[config.mk]
export PLATFORM = ihp-sg13g2
export DESIGN_NAME = multi_timer
export DESIGN_NICKNAME = d
export VERILOG_FILES = /design/src/rtl/timer_pkg.sv /design/src/rtl/timer_channel.sv /design/src/rtl/multi_timer.sv
export SDC_FILE = /design/constraint.sdc
export NUM_CORES = 1
export LEC_CHECK = 0
export BUFFER_PORTS_ARGS = -buffer_cell sg13g2_buf_2
export CORE_MARGIN = 24
export CORE_UTILIZATION = 25
export CTS_CLUSTER_DIAMETER = 80
export CTS_CLUSTER_SIZE = 5
export DETAILED_ROUTE_END_ITERATION = 10
export SKIP_LAST_GASP = 1
export SYNTH_ARGS = -nofsm -noshare
export SYNTH_HDL_FRONTEND = slang
export SYNTH_SLANG_ARGS = --single-unit
[constraint.sdc]
create_clock -name clk -period 1.27 [get_ports clk]
set_clock_uncertainty 0.2 [all_clocks]
set_input_delay 0.381 -clock clk [delete_from_list [all_inputs] [get_ports clk]]
set_output_delay 0.381 -clock clk [all_outputs]
set_load 0.02 [all_outputs]
[src/rtl/timer_pkg.sv]
// Shared types and constants for the multi-channel countdown timer.
// Imported by the channel and the top level.
package timer_pkg;

    typedef enum logic [1:0] {
        TMR_IDLE = 2'd0,
        TMR_RUN  = 2'd1,
        TMR_DONE = 2'd2
    } tmr_state_t;

    localparam logic TMR_ONESHOT  = 1'b0;
    localparam logic TMR_PERIODIC = 1'b1;

endpackage

[src/rtl/timer_channel.sv]
// One countdown channel: IDLE/RUN/DONE FSM with down-counter and reload.
// Also exports its next-cycle expiry term so the top can register a combined flag.
module timer_channel
    import timer_pkg::*;
#(
    parameter int WIDTH = 8
) (
    input  logic             clk,
    input  logic             reset,
    input  logic             start,
    input  logic             stop,
    input  logic             hold,
    input  logic             periodic,
    input  logic [WIDTH-1:0] load_val,
    output logic [WIDTH-1:0] count,
    output logic             busy,
    output logic             done,
    output logic             expire,
    output logic             expire_nxt
);

    tmr_state_t       state_q, state_d;
    logic [WIDTH-1:0] count_q, count_d;
    logic [WIDTH-1:0] reload_q, reload_d;
    logic             mode_q, mode_d;
    logic             expire_q, expire_d;
    logic             busy_q, done_q;

    always_ff @(posedge clk) begin
        if (reset) begin
            state_q  <= TMR_IDLE;
            count_q  <= '0;
            reload_q <= '0;
            mode_q   <= TMR_ONESHOT;
            expire_q <= 1'b0;
            busy_q   <= 1'b0;
            done_q   <= 1'b0;
        end else begin
            state_q  <= state_d;
            count_q  <= count_d;
            reload_q <= reload_d;
            mode_q   <= mode_d;
            expire_q <= expire_d;
            busy_q   <= (state_d == TMR_RUN);
            done_q   <= (state_d == TMR_DONE);
        end
    end

    always_comb begin
        state_d  = state_q;
        count_d  = count_q;
        reload_d = reload_q;
        mode_d   = mode_q;
        expire_d = 1'b0;
        priority case (1'b1)
            start: begin
                state_d  = TMR_RUN;
                count_d  = load_val;
                reload_d = load_val;
                mode_d   = periodic;
            end
            stop: begin
                state_d = TMR_IDLE;
                count_d = '0;
            end
            default: begin
                // Hold only freezes a running channel; count 0 fires next.
                if (state_q == TMR_RUN && !hold) begin
                    if (count_q != '0) begin
                        count_d = count_q - WIDTH'(1);
                    end else begin
                        expire_d = 1'b1;
                        if (mode_q == TMR_PERIODIC) begin
                            count_d = reload_q;
                        end else begin
                            state_d = TMR_DONE;
                        end
                    end
                end
            end
        endcase
    end

    assign count      = count_q;
    assign busy       = busy_q;
    assign done       = done_q;
    assign expire     = expire_q;
    assign expire_nxt = expire_d;

endmodule

[src/rtl/multi_timer.sv]
// Multi-channel countdown timer: CHANNELS independent timer_channel instances
// plus a registered OR of their expiry terms for an interrupt line.
module multi_timer
    import timer_pkg::*;
#(
    parameter int WIDTH    = 8,
    parameter int CHANNELS = 4
) (
    input  logic                      clk,
    input  logic                      reset,
    input  logic [CHANNELS-1:0]       start,
    input  logic [CHANNELS-1:0]       stop,
    input  logic [CHANNELS-1:0]       hold,
    input  logic [CHANNELS-1:0]       periodic,
    input  logic [CHANNELS*WIDTH-1:0] load_val,
    output logic [CHANNELS*WIDTH-1:0] count,
    output logic [CHANNELS-1:0]       busy,
    output logic [CHANNELS-1:0]       done,
    output logic [CHANNELS-1:0]       expire,
    output logic                      any_expire
);

    logic [CHANNELS-1:0] expire_nxt;
    logic                any_q;

    for (genvar i = 0; i < CHANNELS; i++) begin : g_ch
        timer_channel #(
            .WIDTH(WIDTH)
        ) u_ch (
            .clk       (clk),
            .reset     (reset),
            .start     (start[i]),
            .stop      (stop[i]),
            .hold      (hold[i]),
            .periodic  (periodic[i]),
            .load_val  (load_val[i*WIDTH +: WIDTH]),
            .count     (count[i*WIDTH +: WIDTH]),
            .busy      (busy[i]),
            .done      (done[i]),
            .expire    (expire[i]),
            .expire_nxt(expire_nxt[i])
        );
    end

    always_ff @(posedge clk) begin
        if (reset) begin
            any_q <= 1'b0;
        end else begin
            any_q <= |expire_nxt;
        end
    end

    assign any_expire = any_q;

endmodule
==> results of run 1 <==
per-stage QoR:
step	instances	total power (W)	TNS, ns	instance area [sq um]
floorplan	645	0.00488	-1.12	9600
detailed placement	811	0.00524	-3.29	10800
global placement	811	0.00522	-2.57	10800
finish	894	0.00862	-0.960	13300
global route	894	0.00897	-4.42	13300
CTS	856	0.00853	-1.11	12600
final cells by class:
class,instances,area (sq um),share of cell area
timing repair buffer,277,3470,0.261
clock inverter,7,38.1,0.00287
multi-input combinational,398,3880,0.292
tie,89,646,0.0486
sequential,89,4410,0.332
clock buffer,24,800,0.0602
inverter,10,54.4,0.00409
metal layers:
layer / GRT usage / vias up / routed length [um] / part of all wire
Metal4: 0.000633 / 0 / 568 / 0.026
Metal2: 0.128 / 2040 / 12000 / 0.55
Metal1: - / 2565 / - / -
Metal5: 0 / - / 0 / 0
Metal3: 0.0809 / 103 / 9020 / 0.42
cell families after synthesis:
logic type / Yosys count
compound gates: 173
xor+xnor: 4
buf+inv: 69
flops: 89
mux: 4
other cells: 1
simple gates: 217
worst min-delay path: cells and delay by family:
family / cells / cell delay (ns)
compound gates: 1 / 0.05
buf+inv: 1 / 0.06
simple gates: 1 / 0.03
where the power goes:
part,internal (W),switching [W]
Combinational,0.000870,0.000717
Sequential,0.00403,0.0000758
Clock,0.00196,0.000960
cell usage in the layout, fill, tap and decap left out, drive strengths merged:
cell type / Yosys / layout
nand3b: 2 / 2
nor2: 33 / 33
tiehi: 1 / 89
nor3: 20 / 20
inv: 10 / 17
and2: 3 / 3
nand3: 4 / 4
or2: 12 / 12
buf: 59 / 301
nand2b: 40 / 40
nor2b: 15 / 15
or3: 5 / 5
o21ai: 55 / 55
or4: 7 / 7
a21o: 4 / 4
nand2: 61 / 61
a22oi: 34 / 34
dfrbpq: 89 / 89
nor4: 15 / 15
xor2: 4 / 4
mux2: 4 / 4
a21oi: 80 / 80
sequential cells by signal, summed over array words and instances (netlist names):
signal	count
any_expire	1
g_ch.u_ch.done	4
g_ch.u_ch.expire	4
g_ch.u_ch.count	32
g_ch.u_ch.mode_q	4
g_ch.u_ch.state_q	8
g_ch.u_ch.busy	4
g_ch.u_ch.reload_q	32
repair_timing:
action	CTS	global route
setup buffers	14	42
setup endpoints to repair	59	76
resized for setup	119	60
pin swaps	12	34
worst paths after layout:
check,slack (ns),cells past startpoint,end
setup / recovery,-0.08,7,g_ch[2].u_ch.state_q[1]$_SDFF_PP0_
hold / removal,0.06,3,g_ch[2].u_ch.reload_q[7]$_SDFFE_PP0P_
setup reg to reg,-0.08,7,g_ch[2].u_ch.state_q[1]$_SDFF_PP0_
hold reg to reg,0.10,2,g_ch[1].u_ch.reload_q[5]$_SDFFE_PP0P_
==> results by group, run 1 <==
Status
  – Status: complete, but fails checks
  – Violated checks: fanout limit, setup timing

Setup path
  – Slowest stage cell, crit path: or4_1
  – CP Capture Type: flip-flop
  – CP Max Fanout: 3
  – Worst endpoint data arrival time: 1.33 ns
  – Crit-path leading delay family: simple AND/OR/NAND/NOR gates
  – Max incr delay on CP: approximately 0.24 ns
  – CP bufs+invs: 3
  – Kind of critical path: flip-flop to flip-flop
  – Most used cell, CP: buf_1
  – RR Startpoint: g_ch[2].u_ch.count[0]$_SDFFE_PP0P_
  – Worst Setup Start Kind: flip-flop
  – Crit path cell chain: or4_1 > buf_1 > nor4_2 > buf_2 > a21oi_2 > buf_1 > nor2_1
  – CP required: approximately 1.3 ns
  – Critical path launch point: g_ch[2].u_ch.count[0]$_SDFFE_PP0P_

CTS
  – Clock transition at path regs: 0.03 ns
  – Hold-fix buffers, CTS: 0
  – CTS root buf: buf_8
  – Clk Latency, worst-skew pair: ~0.30 ns
  – Max Buffers Root-to-Sink: 2
  – CTS Sinks: approximately 90
  – CTS tree: built
  – CTS HTree Levels: 4
  – Num CTS Buffers: 17

Route
  – WL/cell: ~24 um
  – Routed WL: 21.5 mm
  – Initial DRC count: 211
  – Post-route DRC violation count: 0
  – Antenna Nets Post-Route: 0
  – Avg Vias per Cell: 5.27
  – Via count: ~4700
  – Total iterations of the first detailed-routing run: 4

Yosys
  – Yosys warns: 1
  – Mapped Avg Cell Area: 15.8 sq um
  – Simple-Gate Fraction of Synth Area: 0.223
  – XOR/XNOR share of the synthesized area: 0.00660
  – Most numerous cell in the Yosys netlist: dfrbpq_1
  – Area leader, netlist: dfrbpq_1
  – Seq cells post-synth: between 80 and 90
  – Sequential element share of the synthesized area: 0.496
  – Post-Synthesis Cell Area: around 0.0088 sq mm
  – Combinational family with the most area after synthesis: simple AND/OR/NAND/NOR gates
  – Cells after synthesis: 557
  – Top cells by area, synth: dfrbpq_1, a21oi_1, o21ai_1, nand2_1, a22oi_1
  – Yosys top cell area share: 0.496
  – Synth cell count leaders: dfrbpq_1, a21oi_1, nand2_1
  – Primary FF master, synth: dfrbpq_1
  – Synth cell types: 30
  – Complex-gate fraction of the synthesized area: 0.187
  – Mux cell area share after synthesis: 0.00825

Global route
  – Initial antenna violation count: 0
  – Vias in the first global route: approximately 4800
  – Remaining global-route overflow: 0
  – First-pass GRT wire length: around 32 mm
  – Tot GR Track Use: 0.0513
  – Maximum number of pins on one net before global-route repair: 17

Placed design
  – Port bufs: between 90 and 100
  – Routability cong.: between 0.5 and 0.6
  – Detailed placement HPWL: approximately 16 mm
  – Placement Setup Slack: -0.192 ns

Job
  – Max_cap viols: 0

STA
  – Max-slew violations: 0
  – RSZ-0062 raised after global routing: yes
  – F_max: between 700 and 800 MHz
  – Slew margin rel.: 0.920
  – Worst setup margin: -0.0813 ns
  – Final worst-path cycle share: 1.06
  – # setup viols final: 37
  – Hold Slack: 0.0586 ns
  – Final Hold Viols: 0
  – Minimum clock period: 1.35 ns
  – Max-fanout violation count: 1
  – Worst slew pin tran: 0.201 ns

Floorplan
  – CORE AREA: between 0.03 and 0.04 sq mm
  – DIE AREA: 0.0555 sq mm
  – Overall die width: 236 um
  – # rows: 48
  – Tap cells: 0
  – Initial Util: 0.259
  – Ports: 95
  – Die height: around 240 um

Cells and area
  – Total Nets Final: ~930
  – Layout cell share with drive strength beyond 1: 0.280
  – Fillers: between 2000 and 2500
  – Ant. Diodes: 0
  – Area grow syn2layout: 51.1%
  – Final Core Density: 0.392

Pwr
  – Static leakage: 1400 nW
  – Worst VDD drop: around 8.0 mV
  – Pwr/cell area: about 650 mW/mm^2

Min path
  – Hold Path Class: input pin to flip-flop
  – Worst Min Path Start: load_val[23]
(Power assumes the default switching activity.)
==> run 2: changes to the inputs <==
==> constraint.sdc (replaced) <==
create_clock -name clk -period 1.4 [get_ports clk]
set_clock_uncertainty 0.2 [all_clocks]
set_input_delay 0.42 -clock clk [delete_from_list [all_inputs] [get_ports clk]]
set_output_delay 0.42 -clock clk [all_outputs]
set_load 0.02 [all_outputs]
==> run 2 against run 1 <==
Against the previous run:
- the flow finishes with violations (fanout limit)
- fmax down 0.76%
- combinational power down 37%
- global-route usage fell by 0.40 points
- register-to-register slack better by 0.12 ns
- largest cell class unchanged
- highest routed layer unchanged
==> results by group, run 2 (same netlist as run 1, synthesis figures left out) <==
Status
  – Status: complete, but fails checks
  – Violated checks: fanout limit

CTS
  – Max Buffers Root-to-Sink: 2
  – CTS Sinks: slightly below 90
  – CTS root buf: buf_8
  – Num CTS Buffers: 17
  – Clk Latency, worst-skew pair: about 0.3 ns
  – Hold-fix buffers, CTS: 0
  – CTS tree: built
  – Clock transition at path regs: roughly 0.03 ns
  – CTS HTree Levels: 4

Pwr
  – Switching share of total power: 0.199
  – P_sw: about 0.0014 W
  – Worst VDD drop: just under 8 mV
  – Static leakage: approximately 1500 nW
  – Power share of the clock group: 0.352
  – Internal Pwr Total: 0.00580 W
  – Pwr/cell area: ~630 mW/mm^2
  – Combinational fraction of design power: 0.138
  – Sequential share of power: 0.510

Min path
  – Hold Path Class: flip-flop to flip-flop

Cells and area
  – Final Instance Count excl. Fillers: ~800
  – Total Nets Final: approximately 850
  – Ant. Diodes: 0
  – Commonest non-fill, non-tap cell in the layout: buf_2
  – Register area: ~0.0044 sq mm
  – Most frequent cells in the layout: buf_2, tiehi, dfrbpq_1, a21oi_1, nand2_1
  – Final Core Density: 0.336
  – Area grow syn2layout: 29.7%
  – Fillers: 2271
  – Multi-input logic area: 0.00376 sq mm
  – Layout cell share with drive strength beyond 1: 0.218

Setup path
  – CP Capture Type: flip-flop
  – Worst endpoint data arrival time: ~1.3 ns
  – CP Max Fanout: 7
  – CP required: 1.37 ns
  – Kind of critical path: flip-flop to flip-flop
  – Crit path cell chain: or4_1 > buf_2 > nor4_1 > nand2b_1 > a22oi_1 > a21oi_1
  – Worst Setup Start Kind: flip-flop
  – Slowest stage cell, crit path: or4_1
  – Max incr delay on CP: 0.31 ns

Floorplan
  – Die height: 236 um
  – # rows: between 40 and 50
  – DIE AREA: roughly 0.056 sq mm
  – Tap cells: 0
  – Ports: 95
  – Overall die width: 236 um
  – Initial Util: 0.259
  – CORE AREA: 0.0340 sq mm

Placed design
  – Port bufs: 94
  – Cells after DPL: slightly below 800
  – Detailed placement HPWL: ~15 mm
  – Routability cong.: 0.518

STA
  – Max-slew violations: 0
  – Worst slew pin tran: about 0.20 ns
  – Max-fanout violation count: 1
  – F_max: 734 MHz
  – Final worst-path cycle share: 0.973
  – RSZ-0062 raised after global routing: yes
  – # setup viols final: 0
  – Final Hold Viols: 0
  – Slew margin rel.: 0.921
  – Minimum clock period: between 1 and 1.5 ns

Route
  – Total iterations of the first detailed-routing run: 4
  – WL/cell: between 20 and 25 um
  – Avg Vias per Cell: around 5.3
  – Routed WL: just under 20 mm
  – Via count: around 4300
  – Antenna Nets Post-Route: 0
  – Initial DRC count: 196
  – Post-route DRC violation count: 0

Job
  – Max_cap viols: 0

Global route
  – Initial antenna violation count: 0
  – Tot GR Track Use: 0.0472
  – Vias in the first global route: 4379
  – First-pass GRT wire length: 29.6 mm
  – Remaining global-route overflow: 0
  – Maximum number of pins on one net before global-route repair: 17
run 2: changes by cell type in the layout (fill, tap and decap cells not counted), moves of 28 or more:
cell,previous run,this run
dfrbpq_1,60,88
buf_2,91,124
dfrbpq_2,29,1
buf_1,114,50
buf_8,60,8
run 2: power groups by stage:
| stage | Clock, W | Sequential (W) | Combinational [W] |
|---|---|---|---|
| 2_1_floorplan | 0 | 0.00378 | 0.000609 |
| 3_3_place_gp | 0 | 0.00371 | 0.000937 |
| 3_5_place_dp | 0 | 0.00372 | 0.000947 |
| 4_1_cts | 0.00263 | 0.00369 | 0.000957 |
| 5_1_grt | 0.00273 | 0.00370 | 0.00111 |
| 6_report | 0.00255 | 0.00369 | 0.000995 |
run 2: path summary, 6_finish.rpt:
kind                                              start                                     to  slack (ns)  cells past startpoint
setup / recovery     g_ch[0].u_ch.count[3]$_SDFFE_PP0P_     g_ch[0].u_ch.count[5]$_SDFFE_PP0P_        0.04                      6
hold / removal    g_ch[1].u_ch.reload_q[7]$_SDFFE_PP0P_  g_ch[1].u_ch.reload_q[7]$_SDFFE_PP0P_        0.09                      2
setup reg to reg     g_ch[0].u_ch.count[3]$_SDFFE_PP0P_     g_ch[0].u_ch.count[5]$_SDFFE_PP0P_        0.04                      6
hold reg to reg   g_ch[1].u_ch.reload_q[7]$_SDFFE_PP0P_  g_ch[1].u_ch.reload_q[7]$_SDFFE_PP0P_        0.09                      2
run 2: worst max-delay path: cells and delay by family, from the launching register on:
kind            cells  cell delay [ns]
flops               1             0.18
simple gates        3             0.55
buf+inv             1             0.14
compound gates      2             0.16
run 2: timing repair:
item                       in CTS  in global routing
gates resized for setup        14                 18
setup buffers                   0                  5
setup endpoints to repair      15                 28
pin swaps                       0                  8
run 2: final cells by class:
| cell class | count | area share |
|---|---|---|
| Clock buffer | 17 | 0.0657 |
| Clock inverter | 7 | 0.00334 |
| Timing Repair Buffer | 191 | 0.158 |
| Tie cell | 89 | 0.0566 |
| Inverter | 10 | 0.00477 |
| Multi-Input combinational cell | 398 | 0.330 |
| Sequential cell | 89 | 0.382 |
run 2: metrics by stage:
| step | hold WS (ns) | worst slack [ns] | power (W) | setup TNS, ns | area (sq um) |
|---|---|---|---|---|---|
| after floorplan | 0.0755 | -0.00822 | 0.00438 | -0.0265 | 9490 |
| after global placement | 0.0876 | -0.0483 | 0.00465 | -0.0483 | 10500 |
| after detailed placement | 0.0853 | -0.0372 | 0.00466 | -0.0373 | 10500 |
| after CTS | 0.0735 | -0.00114 | 0.00728 | -0.00114 | 11300 |
| after global routing | 0.0775 | -0.0417 | 0.00754 | -0.0616 | 11400 |
| final | 0.0914 | 0.0384 | 0.00724 | 0 | 11400 |
run 2: metal layers:
layer	GRT usage	up-vias	wire [um]
Metal4	0	0	197
Metal2	0.113	1824	10600
Metal1	-	2389	-
Metal3	0.0791	57	8630
Metal5	0	-	0
==> run 3: changes to the inputs <==
--- a/config.mk
+++ b/config.mk
@@ -14,4 +14,5 @@
 export SKIP_LAST_GASP = 1
 export SYNTH_ARGS = -nofsm -noshare
 export SYNTH_HDL_FRONTEND = slang
+export SYNTH_HIERARCHICAL = 1
 export SYNTH_SLANG_ARGS = --single-unit
==> run 3 against run 2 <==
Against the previous run:
- the run still ends with fanout limit unresolved
- final area grew 6.4%
- global-route usage grew 0.35 points
- core utilization increased by 1.3 points
- wire length is 8.3% higher
- sequential share of layout area down 2.3 points
- non-clock buffer count increased by 46
- fmax down 2.7%
- setup slack got worse by 0.037 ns
- die area increased by 0.49%
- sequential power about the same
- area after synthesis up 0.62%
- first-iteration DRC count up 37%
- critical path type unchanged
- highest routed layer unchanged
==> results by group, run 3 <==
Yosys
  – Most numerous cell in the Yosys netlist: dfrbpq_1
  – Sequential element share of the synthesized area: 0.493
  – Primary FF master, synth: dfrbpq_1
  – Yosys top cell area share: 0.493
  – Yosys warns: 7
  – Seq cells post-synth: 89
  – Post-Synthesis Cell Area: around 0.0089 sq mm
  – Top cells by area, synth: dfrbpq_1, a21oi_1, nand2_1, a221oi_1, nor3_1
  – Synth cell types: 26
  – Synth cell count leaders: dfrbpq_1, a21oi_1, nand2_1
  – Mapped Avg Cell Area: ~16 sq um
  – Area leader, netlist: dfrbpq_1
  – Cells after synthesis: around 560

Global route
  – Maximum number of pins on one net before global-route repair: 17
  – Global Route Metal4 Usage: 0
  – Metal3 usage: 0.0813
  – Initial antenna violation count: 0
  – First-pass GRT wire length: around 33 mm
  – Global route hottest layer: Metal2
  – Remaining global-route overflow: 0
  – Metal2 GRT Util: 0.126
  – Vias in the first global route: ~5000
  – Tot GR Track Use: 0.0507

Setup path
  – Worst Setup EP: g_ch[1].u_ch/count[0]$_SDFFE_PP0P_
  – FF-to-FF setup slack: roughly 0.0010 ns
  – CP required: between 1 and 1.5 ns
  – Slowest stage cell, crit path: or4_1
  – CP Capture Type: flip-flop
  – Crit path cell chain: or4_1 > or3_1 > a21oi_2 > buf_8 > nor2_2 > a221oi_1
  – Worst Setup Start Kind: flip-flop
  – Kind of critical path: flip-flop to flip-flop
  – CP Max Fanout: 7
  – R2r worst-path depth: 6
  – R2r endpoint: g_ch[1].u_ch/count[0]$_SDFFE_PP0P_
  – Max incr delay on CP: about 0.27 ns
  – RR Startpoint: g_ch[1].u_ch/count[7]$_SDFFE_PP0P_
  – Worst endpoint data arrival time: 1.35 ns
  – Critical path launch point: g_ch[1].u_ch/count[7]$_SDFFE_PP0P_

STA
  – F_max: 715 MHz
  – Worst slew pin tran: 0.213 ns
  – RSZ-0062 raised after global routing: yes
  – Max-slew violations: 0
  – Max-fanout violation count: 1
  – Minimum clock period: roughly 1.4 ns
  – Final Hold Viols: 0
  – Final worst-path cycle share: 0.999
  – Slew margin rel.: 0.915
  – Setup TNS: 0 ns
  – # setup viols final: 0

Route
  – Antenna Nets Post-Route: 0
  – Metal4 wire len: roughly 380 um
  – Via count: 4834
  – Routed WL: 21.1 mm
  – WL/cell: between 20 and 25 um
  – Initial DRC count: between 200 and 300
  – Total iterations of the first detailed-routing run: 4
  – Post-route DRC violation count: 0
  – Metal3 WL: between 9 and 10 mm
  – Metal2 wire length: ~12 mm
  – Avg Vias per Cell: ~5.5

Placed design
  – Detailed placement HPWL: around 17 mm
  – Port bufs: 94
  – Routability cong.: ~0.49

Pwr
  – Static leakage: approximately 1500 nW
  – Worst VDD drop: ~11 mV
  – Pwr/cell area: about 600 mW/mm^2

Status
  – Status: complete, but fails checks
  – Violated checks: fanout limit

CTS
  – Clk Latency, worst-skew pair: approximately 0.3 ns
  – CTS Sinks: between 80 and 90
  – CTS HTree Levels: 4
  – Max Buffers Root-to-Sink: 2
  – CTS root buf: buf_8
  – Clock transition at path regs: 0.03 ns
  – CTS tree: built
  – Num CTS Buffers: 17

Floorplan
  – Die height: 236 um
  – DIE AREA: around 0.056 sq mm
  – CORE AREA: 0.0349 sq mm
  – Initial Util: 0.254
  – Tap cells: 0
  – Ports: 95
  – # rows: about 50
  – Overall die width: around 240 um

Cells and area
  – Area grow syn2layout: 37.2%
  – Fillers: approximately 2300
  – Final Core Density: 0.349
  – Register area: roughly 0.0044 sq mm
  – Ant. Diodes: 0
  – Commonest non-fill, non-tap cell in the layout: buf_2
  – Most frequent cells in the layout: buf_2, buf_1, tiehi, dfrbpq_1
  – Total Nets Final: slightly above 900
  – Multi-input logic area: 0.00386 sq mm
  – Layout cell share with drive strength beyond 1: 0.240

Min path
  – Hold path depth: 3
  – Hold Path Class: input pin to flip-flop

Job
  – Max_cap viols: 0
==> run 3: cell count changes in the layout (fill, tap and decap cells not counted), sizes merged, moves of 24 or more <==
cell	previous run	this run
buf	208	260
o21ai	55	20
a22oi	34	4
a221oi	0	28
nand2b	40	16
nor3	20	44
==> run 3: metrics by stage <==
| stage | cell area [sq um] | total power [W] | hold WS [ns] | setup WS [ns] | instances |
|---|---|---|---|---|---|
| floorplan | 9470 | 0.00426 | 0.0795 | 0.00827 | 640 |
| global placement | 10800 | 0.00456 | 0.0922 | -0.0629 | 828 |
| detailed placement | 10800 | 0.00458 | 0.0917 | -0.0472 | 828 |
| CTS | 11800 | 0.00729 | 0.0587 | -0.0253 | 860 |
| global route | 12100 | 0.00757 | 0.0700 | -0.0570 | 875 |
| finish | 12100 | 0.00728 | 0.0970 | 0.00103 | 875 |
==> run 3: how the worst min path moves through the flow <==
stage / from / to / slack (ns)
6_report: periodic[3] / g_ch[3].u_ch/mode_q$_SDFFE_PP0P_ / 0.1
5_1_grt: load_val[17] / g_ch[2].u_ch/reload_q[1]$_SDFFE_PP0P_ / 0.07
4_1_cts: load_val[1] / g_ch[0].u_ch/reload_q[1]$_SDFFE_PP0P_ / 0.06
3_3_place_gp: g_ch[2].u_ch/reload_q[6]$_SDFFE_PP0P_ / g_ch[2].u_ch/reload_q[6]$_SDFFE_PP0P_ / 0.09
2_1_floorplan: g_ch[0].u_ch/reload_q[4]$_SDFFE_PP0P_ / g_ch[0].u_ch/reload_q[4]$_SDFFE_PP0P_ / 0.08
3_5_place_dp: g_ch[0].u_ch/reload_q[1]$_SDFFE_PP0P_ / g_ch[0].u_ch/reload_q[1]$_SDFFE_PP0P_ / 0.09
==> run 3: report_power, final <==
group | internal [W] | switching (W)
sequential | 0.00361 | 0.0000447
clock | 0.00177 | 0.000852
combinational | 0.000443 | 0.000557
total | 0.00583 | 0.00145
==> run 3: area by class of cell <==
| class | count | area share |
|---|---|---|
| timing repair buffer | 237 | 0.187 |
| multi-input combinational | 398 | 0.318 |
| sequential | 89 | 0.360 |
| tie | 89 | 0.0532 |
| clock inverter | 7 | 0.00314 |
| clock buffer | 23 | 0.0653 |
| inverter | 32 | 0.0143 |
==> run 3: critical path, delay by kind of cell, from the launching register on <==
family	cells	cell delay (ns)
DFF	1	0.18
AOI/OAI and AO/OA	2	0.25
and+or+nand+nor	3	0.50
buffers and inverters	1	0.11
==> run 3: cells by family (layout without fill, tap and decap cells) <==
group	after synthesis	count (layout)	synth area share
simple gates	254	254	0.252
compound gates	144	144	0.174
flops	89	89	0.493
buf+inv	64	299	0.0779
other cells	5	89	0.00410
==> run 3: metal layers <==
layer | share of wire | vias up
Metal1 | - | 2572
Metal2 | 0.55 | 2174
Metal3 | 0.43 | 88
Metal4 | 0.018 | 0
Metal5 | 0 | -
==> run 3: what timing repair did <==
action / in CTS / in global routing
gates resized for setup: 18 / 49
hold buffers: 0 / 0
setup buffers: 2 / 15
pin swaps: 4 / 26
setup endpoints to repair: 19 / 59
